[src/rtl/branch_history_table.sv]
// 2-bit saturating-counter branch history table with a post-reset init sweep.
// Optional `BHT_STATS_EN adds branch / mispredict counters.
module branch_history_table #(
   parameter int unsigned IDX_BITS   = 4,
   parameter logic [1:0]  INIT_STATE = 2'b11
) (
   input  logic        clk_i,
   input  logic        rst_i,
   input  logic        lookup_valid_i,
   input  logic [31:0] lookup_pc_i,
   output logic [1:0]  state_o,
   output logic        predict_o,
   input  logic        update_valid_i,
   input  logic [31:0] update_pc_i,
   input  logic [1:0]  update_state_i,
   input  logic        update_taken_i,
   output logic        mispredict_o,
   output logic        busy_o
`ifdef BHT_STATS_EN
   ,
   output logic [31:0] stat_branches_o,
   output logic [31:0] stat_mispredicts_o
`endif
);

   localparam int unsigned        ENTRIES  = 2 ** IDX_BITS;
   localparam logic [IDX_BITS-1:0] LAST_IDX = '1;
   localparam logic [IDX_BITS-1:0] IDX_ONE  = IDX_BITS'(1);

   typedef enum logic {ST_INIT, ST_RUN} state_e;

   state_e              state_q, state_d;
   logic [IDX_BITS-1:0] init_cnt_q, init_cnt_d;
   logic [1:0]          table_q [ENTRIES];

   logic [IDX_BITS-1:0] lookup_idx, update_idx;
   logic [1:0]          upd_cur, upd_next;
   logic                train_en;

   assign lookup_idx = lookup_pc_i[IDX_BITS+1:2];
   assign update_idx = update_pc_i[IDX_BITS+1:2];
   assign upd_cur    = table_q[update_idx];
   assign train_en   = (state_q == ST_RUN) && update_valid_i;

   always_comb begin
      if (update_taken_i) upd_next = (upd_cur == 2'b11) ? 2'b11 : upd_cur + 2'd1;
      else                upd_next = (upd_cur == 2'b00) ? 2'b00 : upd_cur - 2'd1;
   end

   // NOTE: every output of a combinational block gets a default first, so no path infers a latch.
   always_comb begin
      state_d    = state_q;
      init_cnt_d = init_cnt_q;
      if (state_q == ST_INIT) begin
         init_cnt_d = init_cnt_q + IDX_ONE;
         if (init_cnt_q == LAST_IDX) state_d = ST_RUN;
      end
   end

   // NOTE: state registers use non-blocking assignments so every flop samples pre-edge values.
   always_ff @(posedge clk_i or posedge rst_i) begin
      if (rst_i) begin
         state_q    <= ST_INIT;
         init_cnt_q <= '0;
      end else begin
         state_q    <= state_d;
         init_cnt_q <= init_cnt_d;
      end
   end

   // NOTE: the table has no reset; the INIT sweep fills it, keeping reset off every storage flop.
   always_ff @(posedge clk_i) begin
      if (state_q == ST_INIT) table_q[init_cnt_q] <= INIT_STATE;
      else if (update_valid_i) table_q[update_idx] <= upd_next;
   end

   // Write-through: a same-cycle update to the looked-up entry is visible immediately.
   always_comb begin
      if (state_q == ST_INIT)                     state_o = INIT_STATE;
      else if (train_en && lookup_idx == update_idx) state_o = upd_next;
      else                                        state_o = table_q[lookup_idx];
   end

   assign predict_o    = state_o[1];
   assign mispredict_o = update_valid_i && (update_state_i[1] != update_taken_i);
   assign busy_o       = (state_q == ST_INIT);

`ifdef BHT_STATS_EN
   logic [31:0] branches_q, mispredicts_q;

   always_ff @(posedge clk_i or posedge rst_i) begin
      if (rst_i) begin
         branches_q    <= '0;
         mispredicts_q <= '0;
      end else if (train_en) begin
         branches_q <= branches_q + 32'd1;
         if (mispredict_o) mispredicts_q <= mispredicts_q + 32'd1;
      end
   end

   assign stat_branches_o    = branches_q;
   assign stat_mispredicts_o = mispredicts_q;
`endif

   // PC bits outside the index, and the lookup qualifier, are intentionally unused.
   logic unused_bits;
   assign unused_bits = ^{lookup_valid_i, lookup_pc_i[31:IDX_BITS+2], lookup_pc_i[1:0],
                          update_pc_i[31:IDX_BITS+2], update_pc_i[1:0], update_state_i[0]};

endmodule

[config.mk]
export PLATFORM = ihp-sg13g2
export DESIGN_NAME = branch_history_table
export DESIGN_NICKNAME = d
export VERILOG_FILES = /design/src/rtl/branch_history_table.sv
export SDC_FILE = /design/constraint.sdc
export NUM_CORES = 1
export LEC_CHECK = 0
export ABC_AREA = 0
export BUFFER_PORTS_ARGS = -buffer_cell sg13g2_buf_2
export CORE_ASPECT_RATIO = 1.4
export CORE_MARGIN = 17
export CORE_UTILIZATION = 53
export CTS_CLUSTER_SIZE = 7
export DETAILED_ROUTE_END_ITERATION = 12
export PLACE_DENSITY_LB_ADDON = 0.3
export RECOVER_POWER = 100
export SETUP_SLACK_MARGIN = 0.2
export SLEW_MARGIN = 20
export SYNTH_ARGS = -nofsm -noshare
export SYNTH_HDL_FRONTEND = slang
export SYNTH_SLANG_ARGS = --single-unit
export TNS_END_PERCENT = 1
[constraint.sdc]
create_clock -name clk_i -period 1.9 [get_ports clk_i]
set_input_delay 0.38 -clock clk_i [delete_from_list [all_inputs] [get_ports clk_i]]
set_output_delay 0.38 -clock clk_i [all_outputs]
set_load 0.005 [all_outputs]
Word-level counts from Yosys, hierarchy flattened
Memories as Yosys holds them, arrays and structs flattened.
Cells that the tools add are included.
W data, S select, Z words.
- flip-flop bits (word level): 5
- bits in writable memories: 32
- input port bits: 71
- output and inout port bits: 5
- logic and storage cells: 30
- memories kept: 1
- add/sub/neg operators: 3
- eq/ne operators: 4
- multiplexer cells: 14
- bitwise logic cells: 1
- reduce and logical (&&, ||, !) cells: 5
- memories (name ; depth ; bits a word ; rd ports ; clocked after memory_dff ; write ports ; RTL line ; text):
    table_q ; 16 ; 2 ; 2 ; 0 ; 1 ; 34 ; logic [1:0] table_q [ENTRIES];
- operators with widths (operator ; number):
    $mux W2 ; 6
    $mux W1 ; 7
    $add A4 B1 Y4 const B ; 1
    $eq A4 B4 Y1 ; 1
    $eq A4 B4 Y1 const B ; 1
    $mux W4 ; 1
    $logic_and A1 B1 Y1 ; 3
    $add A2 B1 Y2 const B ; 1
    $eq A2 B2 Y1 const B ; 1
    $logic_not A2 Y1 ; 1
    $reduce_or A2 Y1 ; 1
    $sub A2 B1 Y2 const B ; 1
    $ne A1 B1 Y1 ; 1
    $not A1 Y1 ; 1

Longest topological paths before layout
Gate-level depths: netlist of the first run.
An unclocked memory read counts as a cell.
- depth after elaboration: 6
- gate-level depth with buffers: 9
- depth with buffers taken out: 5

Worst setup path after synthesis of the first run
OpenSTA, ideal clock, no wires.
- path kind: input to output
- start: input update_pc_i[4]
- end: output state_o[1]
- data arrival time: 1.308 ns
- required time: 1.520 ns
- setup slack: 0.212 ns
- cell stages on the path: 9
- buffers on the path: 4
- cells stage by stage: buf_8 > buf_16 > mux4_1 > a22oi_1 > nand2_1 > o21ai_1 > buf_4 > o21ai_1 > buf_1
- word-level cells in the longest chain between the ends: 6
- elaborated cells between the ends (all ways): 12
- those cells by class: add/sub (2); eq/ne (2); mux (5); reduce/logical (2); memory (1)
- RTL lines (element ; RTL line ; text):
    start, declared ; 14 ; input logic [31:0] update_pc_i,
    $mem_v2 Z16 W2 ; - ;
    $sub A2 B1 Y2 (tied with other cells) ; 47 ; else upd_next = (upd_cur == 2'b00) ? 2'b00 : upd_cur - 2'd1;
    $mux W2, on equally long branches ; 47, 46 ;
    $mux W2 ; 46 ; if (update_taken_i) upd_next = (upd_cur == 2'b11) ? 2'b11 : upd_cur + 2'd1;
    $mux W2 (*) ; 80 ; else if (train_en && lookup_idx == update_idx) state_o = upd_next;
    $mux W2 (*) ; 79 ; if (state_q == ST_INIT) state_o = INIT_STATE;
    end, declared ; 11 ; output logic [1:0] state_o,
Mark *: on every way between the ends. The rest lies on a longest branch, timed or not.

Final worst setup path of the first run
- start: input update_pc_i[4]
- end: output state_o[0]
Same word-level chain as after synthesis.

==> results.yml, run 1 <==
synth:
  netlist.area_leader.share_pct: 42.4
  yosys-top-cells-count: "nor2_1, dfrbpq_1, a21oi_1"
  synthCells: 233
  seq_area_frac_synth_pct: 42.4
  synth_most_common_cell: "nor2_1"
  ys_top_cells_by_area: "dfrbpq_1, mux4_1, nor2_1"
  ys_types: 28
  syn_area_sq_um: 4270
  yosysWarnings: 1
  synth_ff_type: "dfrbpq_1"
  synth-seq-cells: 37
  avgSynthCellArea_sq_um: 18.3
  synth_area_leader_cell: "dfrbpq_1"
layout:
  finalNetCount: 367
  fin_util_pct: 61.5
  antennaDiodeCount: 0
  area_delta_synth_final_pct: 10.7
  fillCellCount: 407
  final_cell_area_sq_um: 4730
  drive_gt1_share_pct: 9.43
sta:
  worst_clock_skew_ns: 0.00508
  setup_viol: 0
  final.min_clock_period_ns: 1.72
  rsz0062_at_grt: "yes"
  setup-tns-final_ns: 0
  slew_headroom_pct: 84.2
  fmax_mhz: 581
  tightest_slew_ns: 0.396
  fin_crit_sh_pct: 90.6
  drv_fanout: 0
  hold_viol_final: 0
  holdWs_ns: 0.312
  slew_viol_final: 0
global_routing:
  grt_max_degree: 9
  grt_overflow: 0
  grt_pass1_vias: 1890
  track_usage_pct: 7.35
  antenna_found_initial: 0
  grt_pass1_wl_microns: 12200
setup_path:
  critPathSlowestCell: "mux4_1"
  critPathBufInv: 4
  crit_fanout: 8
  cpPeakStageDelay_ns: 0.22
  critical_path_required_ns: 1.52
  critPathKind: "input pin to primary output"
  startpoint: "update_pc_i[4]"
  cp-start-kind: "input pin"
  cp.arrival_ns: 1.34
  r2r_start: "table_q[15][1]"
  path_cells: "buf_16 -> buf_16 -> mux4_1 -> a22oi_1 -> buf_1 -> and2_1 -> a21o_1 -> o21ai_1 -> buf_1"
  endpoint_kind: "primary output"
  cp_top_family: "compound AO/OA/AOI/OAI gates"
placement:
  port_buffers: 17
  dp_hpwl_microns: 5880
  dpl_cell_area_sq_um: 4540
  gp_congestion: 0.488
route:
  drt_wl_total_microns: 7460
  first_pass_iters: 7
  via_per_inst: 6.42
  routed-wl-metal3_microns: 3140
  drt_iter0_markers: 137
  ant_nets: 0
  wl_metal2_microns: 3890
  wl_per_cell_microns: 25.1
  remaining_drc_errors: 0
  route.vias.total: 1906
  wl_metal4_microns: 431
status:
  status: "complete, no violations"
die:
  start_util_pct: 55.6
  rows: 27
  core_area_sq_um: 7690
  pin_count: 76
  taps: 0
  dieArea_sq_um: 15400
  die_x_microns: 110
  dieHeight_microns: 140
clock_network:
  cts_tree: "built"
  cts_root_buf: "buf_4"
  cts_sinks: 37
  path_clk_slew_ns: 0.04
  ctsHtreeMaxLevel: 3
  clk_latency_ns: 0.23
  cts_made_buffers: 9
  cts_buffer_depth: 2
pwr:
  power_density_nw_per_um2: 366
  p_leak_nw: 208
  irDropWorstVdd_mv: 2.34
run:
  cap_violations: 0
worst_hold_path:
  min_from: "state_q"
  hold_class: "flop to flop"
==> flip-flops by register name (all words and copies together) (netlist names) <==
name / flops
init_cnt_q: 4
state_q: 1
table_q: 32
==> what timing repair did <==
action | CTS | global route
setup endpoints to repair | 3 | 11
hold endpoints to repair | 0 | 0
pin swaps | 4 | 3
setup buffers | 4 | 0
gates resized for setup | 6 | 1
hold buffers | 0 | 0
==> cells by family (layout without fill, tap and decap cells) <==
family,count (synthesis),after routing,share of synthesized area (%)
buffers and inverters,20,53,6.45
AOI/OAI and AO/OA,50,50,12.4
other,1,32,0.170
and+or+nand+nor,95,95,18.2
muxes,21,21,17.3
xor gates and xnor gates,9,9,3.06
DFF,37,37,42.4
==> cell type report <==
type | count | area (sq um) | share of cell area [%]
multi-input combinational | 175 | 2130 | 45.0
clock inverter | 3 | 16.3 | 0.345
sequential | 37 | 1810 | 38.3
tie | 32 | 232 | 4.91
timing repair buffer | 37 | 388 | 8.21
clock buffer | 9 | 131 | 2.76
inverter | 4 | 21.8 | 0.460
==> layout by cell type (no fill, tap or decap), drive strengths merged, types with 7 or more instances in the layout <==
master	Yosys	final
a21oi	36	36
a22oi	8	8
and2	7	7
buf	16	46
dfrbpq	37	37
inv	4	7
mux4	18	18
nor2	46	46
nor2b	9	9
nor3	17	17
tiehi	1	32
==> metal layers <==
metal / track usage [%] / vias to the layer above / share of wire, %
Metal5: 0 / - / 0
Metal4: 0.189 / 0 / 5.8
Metal3: 10.9 / 69 / 42
Metal2: 19.6 / 864 / 52
Metal1: - / 973 / -
==> report_power, final <==
part | total [mW] | switching, mW | internal [mW]
combinational | 0.262 | 0.126 | 0.136
sequential | 1.12 | 0.0420 | 1.08
clock | 0.350 | 0.172 | 0.178
==> path summary, 6_finish.rpt <==
check,to,slack [ns],depth (start not counted)
setup reg to reg,table_q[9][1],0.32,10
hold reg to reg,init_cnt_q[0],0.31,1
hold / removal,init_cnt_q[0],0.31,1
max in group asynchronous,init_cnt_q[3],1.43,2
min in group asynchronous,init_cnt_q[1],0.45,2
setup / recovery,state_o[0],0.18,9
==> per-stage QoR <==
step | total power, mW | worst slack, ns | std cells
2_1_floorplan | 1.34 | 0.212 | 264
3_3_place_gp | 1.38 | 0.126 | 281
3_5_place_dp | 1.39 | 0.0853 | 281
4_1_cts | 1.75 | 0.195 | 297
5_1_grt | 1.82 | 0.128 | 297
6_report | 1.73 | 0.178 | 297
(Power assumes the default switching activity.)
==> run 2, diff against run 1 <==
--- a/config.mk
+++ b/config.mk
@@ -7,10 +7,10 @@
 export LEC_CHECK = 0
 export ABC_AREA = 0
 export BUFFER_PORTS_ARGS = -buffer_cell sg13g2_buf_2
-export CORE_ASPECT_RATIO = 1.4
+export CORE_ASPECT_RATIO = 0.75
 export CORE_MARGIN = 17
 export CORE_UTILIZATION = 53
-export CTS_CLUSTER_SIZE = 7
+export CTS_CLUSTER_SIZE = 6
 export DETAILED_ROUTE_END_ITERATION = 12
 export PLACE_DENSITY_LB_ADDON = 0.3
 export RECOVER_POWER = 100
==> results.yml, run 2 (synthesis results as in run 1) <==
status:
  status: "complete, no violations"
layout:
  fin_util_pct: 61.9
  area_delta_synth_final_pct: 12.9
  antennaDiodeCount: 0
  seq_area_sq_um: 1810
  fillCellCount: 412
  mostFrequentLayoutCell: "nor2_1"
  mostFrequentLayoutCells: "nor2_1, dfrbpq_1, a21oi_1, tiehi"
  regMostFlops: "table_q"
  final_cell_area_sq_um: 4830
  reg.largest.list: "table_q (32), init_cnt_q (4), state_q (1)"
  multiInputGateArea_sq_um: 2140
  drive_gt1_share_pct: 11.7
  finalNetCount: 368
  largest_reg_flops: 32
worst_hold_path:
  min_from: "init_cnt_q[0]"
  hold_class: "flop to flop"
placement:
  dpl_cell_area_sq_um: 4550
  port_buffers: 17
  gp_congestion: 0.500
  dp_hpwl_microns: 6230
setup_path:
  critPathKind: "input pin to primary output"
  critical_path_required_ns: 1.52
  r2r_start: "table_q[9][1]"
  cpPeakStageDelay_ns: 0.22
  critPathSlowestCell: "mux4_1"
  reg2reg_setup_slack_ns: 0.27
  cp.arrival_ns: 1.34
  endpoint_kind: "primary output"
  cp-start-kind: "input pin"
  startpoint: "update_pc_i[4]"
  crit_fanout: 5
  path_cells: "buf_16 -> buf_16 -> mux4_1 -> a22oi_1 -> a21oi_1 -> o21ai_1 -> o21ai_1 -> buf_1"
route:
  ant_nets: 0
  first_pass_iters: 4
  drt_iter0_markers: 161
  via_per_inst: 6.53
  route.vias.total: 1945
  wl_per_cell_microns: 27.9
  drt_wl_total_microns: 8320
  remaining_drc_errors: 0
global_routing:
  grt_overflow: 0
  grt_max_degree: 9
  grt_pass1_vias: 1956
  track_usage_pct: 7.66
  grt_pass1_wl_microns: 12800
  antenna_found_initial: 0
die:
  dieArea_sq_um: 15400
  taps: 0
  die_x_microns: 138
  pin_count: 76
  start_util_pct: 54.8
  core_area_sq_um: 7800
  rows: 20
  dieHeight_microns: 112
clock_network:
  path_clk_slew_ns: 0.04
  cts_sinks: 37
  cts_tree: "built"
  clk_latency_ns: 0.23
  cts_root_buf: "buf_4"
  cts_made_buffers: 9
  cts_hold_buf: 0
  ctsHtreeMaxLevel: 3
  cts_buffer_depth: 2
sta:
  tightest_slew_ns: 0.452
  setup_viol: 0
  worst_clock_skew_ns: 0.00921
  drv_fanout: 0
  fmax_mhz: 581
  slew_viol_final: 0
  hold_viol_final: 0
  rsz0062_at_grt: "yes"
  slew_headroom_pct: 82.0
  fin_crit_sh_pct: 90.6
  setup-tns-final_ns: 0
  final.min_clock_period_ns: 1.72
pwr:
  p_leak_nw: 212
  power_density_nw_per_um2: 366
  irDropWorstVdd_mv: 3.36
run:
  cap_violations: 0
-- run 2: cell count changes in the layout (fill, tap and decap cells not counted), sizes merged --
cell  delta
buf      +1
-- run 2: layout make-up --
cell class / instances / share of cell area, %
flip-flops and latches: 37 / 37.6
multi-input cells: 175 / 44.4
clock buffers: 9 / 2.71
clock inverters: 3 / 0.338
inverters: 4 / 0.451
tie cells: 32 / 4.81
repair buffers: 38 / 9.77
-- run 2: timing repair --
action                     CTS  global route
setup endpoints to repair    3            15
setup buffers                4             1
resized for setup            8             3
pin swaps                    8             6
-- run 2: where the power goes --
part	switching, mW	total [mW]	internal (mW)
clock	0.185	0.364	0.178
sequential	0.0474	1.12	1.08
combinational	0.133	0.278	0.146
total	0.365	1.77	1.40
-- run 2: metal layers --
metal   vias up  wire length (microns)  GRT usage (%)
Metal4        0                    333          0.283
Metal5        -                      0              0
Metal1      973                      -              -
Metal3       58                   4020           13.2
Metal2      914                   3970           17.8
-- run 2: worst paths after layout --
| path | depth (start not counted) | to |
|---|---|---|
| worst max register to register | 11 | table_q[6][1] |
| worst max-delay path | 8 | predict_o |
| max in group asynchronous | 2 | init_cnt_q[2] |
| min in group asynchronous | 2 | init_cnt_q[3] |
| worst min register to register | 1 | init_cnt_q[0] |
| worst min-delay path | 1 | init_cnt_q[0] |
-- run 2: stage by stage --
| step | hold slack [ns] | total power [mW] | instances | setup WS [ns] |
|---|---|---|---|---|
| floorplan | 0.278 | 1.34 | 264 | 0.212 |
| global placement | 0.295 | 1.39 | 281 | 0.120 |
| detailed placement | 0.309 | 1.39 | 281 | 0.113 |
| CTS | 0.321 | 1.77 | 297 | 0.184 |
| global route | 0.338 | 1.84 | 298 | 0.106 |
| finish | 0.319 | 1.77 | 298 | 0.178 |
-- run 2: worst max-delay path, delay by kind of cell --
family | cells | cell delay (ns)
AOI/OAI and AO/OA | 4 | 0.51
buffers and inverters | 3 | 0.22
muxes | 1 | 0.22
==> run 3, diff against run 2 <==
--- a/config.mk
+++ b/config.mk
@@ -6,7 +6,7 @@
 export NUM_CORES = 1
 export LEC_CHECK = 0
 export ABC_AREA = 0
-export BUFFER_PORTS_ARGS = -buffer_cell sg13g2_buf_2
+export BUFFER_PORTS_ARGS = -buffer_cell sg13g2_buf_4
 export CORE_ASPECT_RATIO = 0.75
 export CORE_MARGIN = 17
 export CORE_UTILIZATION = 53
==> results.yml, run 3 (synthesis results as in run 1) <==
route:
  remaining_drc_errors: 0
  ant_nets: 0
  route.vias.total: 1904
  drt_iter0_markers: 109
  wl_per_cell_microns: 27.2
  first_pass_iters: 4
  drt_wl_total_microns: 8110
  via_per_inst: 6.39
die:
  dieHeight_microns: 112
  dieArea_sq_um: 15400
  die_x_microns: 138
  rows: 20
  taps: 0
  core_area_sq_um: 7800
  pin_count: 76
  start_util_pct: 54.8
clock_network:
  cts_made_buffers: 9
  cts_tree: "built"
  cts_root_buf: "buf_4"
  clk_latency_ns: 0.23
  cts_sinks: 37
  path_clk_slew_ns: 0.04
  ctsHtreeMaxLevel: 3
  cts_buffer_depth: 2
layout:
  seq_area_sq_um: 1810
  regMostFlops: "table_q"
  mostFrequentLayoutCell: "nor2_1"
  finalNetCount: 368
  final_cell_area_sq_um: 4840
  reg.largest.list: "table_q (32), init_cnt_q (4), state_q (1)"
  fin_util_pct: 62.1
  drive_gt1_share_pct: 11.4
  largest_reg_flops: 32
  fillCellCount: 408
  mostFrequentLayoutCells: "nor2_1, dfrbpq_1, a21oi_1, tiehi, buf_4"
  multiInputGateArea_sq_um: 2140
  area_delta_synth_final_pct: 13.3
  antennaDiodeCount: 0
sta:
  tightest_slew_ns: 0.417
  fin_crit_sh_pct: 91.4
  hold_viol_final: 0
  final.min_clock_period_ns: 1.74
  worst_clock_skew_ns: 0.00551
  slew_viol_final: 0
  fmax_mhz: 576
  slew_headroom_pct: 83.4
  setup-tns-final_ns: 0
  rsz0062_at_grt: "yes"
  setup_viol: 0
  drv_fanout: 0
global_routing:
  antenna_found_initial: 0
  grt_overflow: 0
  track_usage_pct: 7.64
  grt_max_degree: 9
  grt_pass1_vias: 1920
  grt_pass1_wl_microns: 12600
setup_path:
  endpoint_kind: "primary output"
  critical_path_required_ns: 1.52
  cp-start-kind: "input pin"
  crit_fanout: 8
  cp.arrival_ns: 1.36
  critPathKind: "input pin to primary output"
placement:
  gp_congestion: 0.501
  port_buffers: 17
  dp_hpwl_microns: 6130
  dpl_cell_area_sq_um: 4600
pwr:
  p_leak_nw: 207
  power.total_mw: 1.76
  irDropWorstVdd_mv: 3.64
  power_density_nw_per_um2: 363
status:
  status: "complete, no violations"
run:
  cap_violations: 0
worst_hold_path:
  hold_class: "flop to flop"
run 3: what timing repair did:
| item | in CTS | in global routing |
|---|---|---|
| pin swaps | 5 | 4 |
| hold buffers | 0 | 0 |
| endpoints found under the setup margin | 3 | 19 |
| resized for setup | 8 | 3 |
| setup buffers | 4 | 2 |
run 3: final timing paths:
kind                                 from             to  slack, ns  cells past startpoint
max reg2reg                 table_q[9][0]  table_q[4][1]       0.30                     11
min                         init_cnt_q[0]  init_cnt_q[0]       0.31                      1
min in group asynchronous           rst_i  init_cnt_q[3]       0.58                      2
min reg2reg                 init_cnt_q[0]  init_cnt_q[0]       0.31                      1
max in group asynchronous           rst_i  init_cnt_q[2]       1.30                      2
max                        update_pc_i[4]     state_o[0]       0.16                      9
run 3: layout make-up:
cell class	count	share of cell area [%]
Timing Repair Buffer	38	10.1
Tie cell	32	4.79
Sequential cell	37	37.4
Clock inverter	3	0.337
Clock buffer	9	2.70
Multi-Input combinational cell	175	44.2
Inverter	4	0.449
run 3: metrics by stage:
| step | hold slack [ns] | worst slack [ns] | instances |
|---|---|---|---|
| after detailed placement | 0.310 | 0.0662 | 280 |
| after global routing | 0.342 | 0.0814 | 298 |
| after global placement | 0.293 | 0.0777 | 280 |
| final | 0.312 | 0.163 | 298 |
| after CTS | 0.319 | 0.200 | 296 |
| after floorplan | 0.278 | 0.212 | 264 |
run 3: metal layers:
layer	GRT usage (%)	routed length, microns	part of all wire (%)
Metal5	0	0	0
Metal2	17.4	3640	45
Metal3	13.4	4020	50
Metal4	0.377	450	5.6
run 3: report_power, final:
group / internal (mW) / total [mW] / switching (mW)
combinational: 0.149 / 0.281 / 0.132
clock: 0.178 / 0.357 / 0.179
sequential: 1.08 / 1.12 / 0.0457
run 3: critical path, stage by stage:
cell	delay, ns
buf_16	0.07
buf_16	0.07
mux4_1	0.22
a22oi_1	0.14
buf_1	0.10
and2_1	0.08
a21o_1	0.13
o21ai_1	0.07
buf_4	0.09
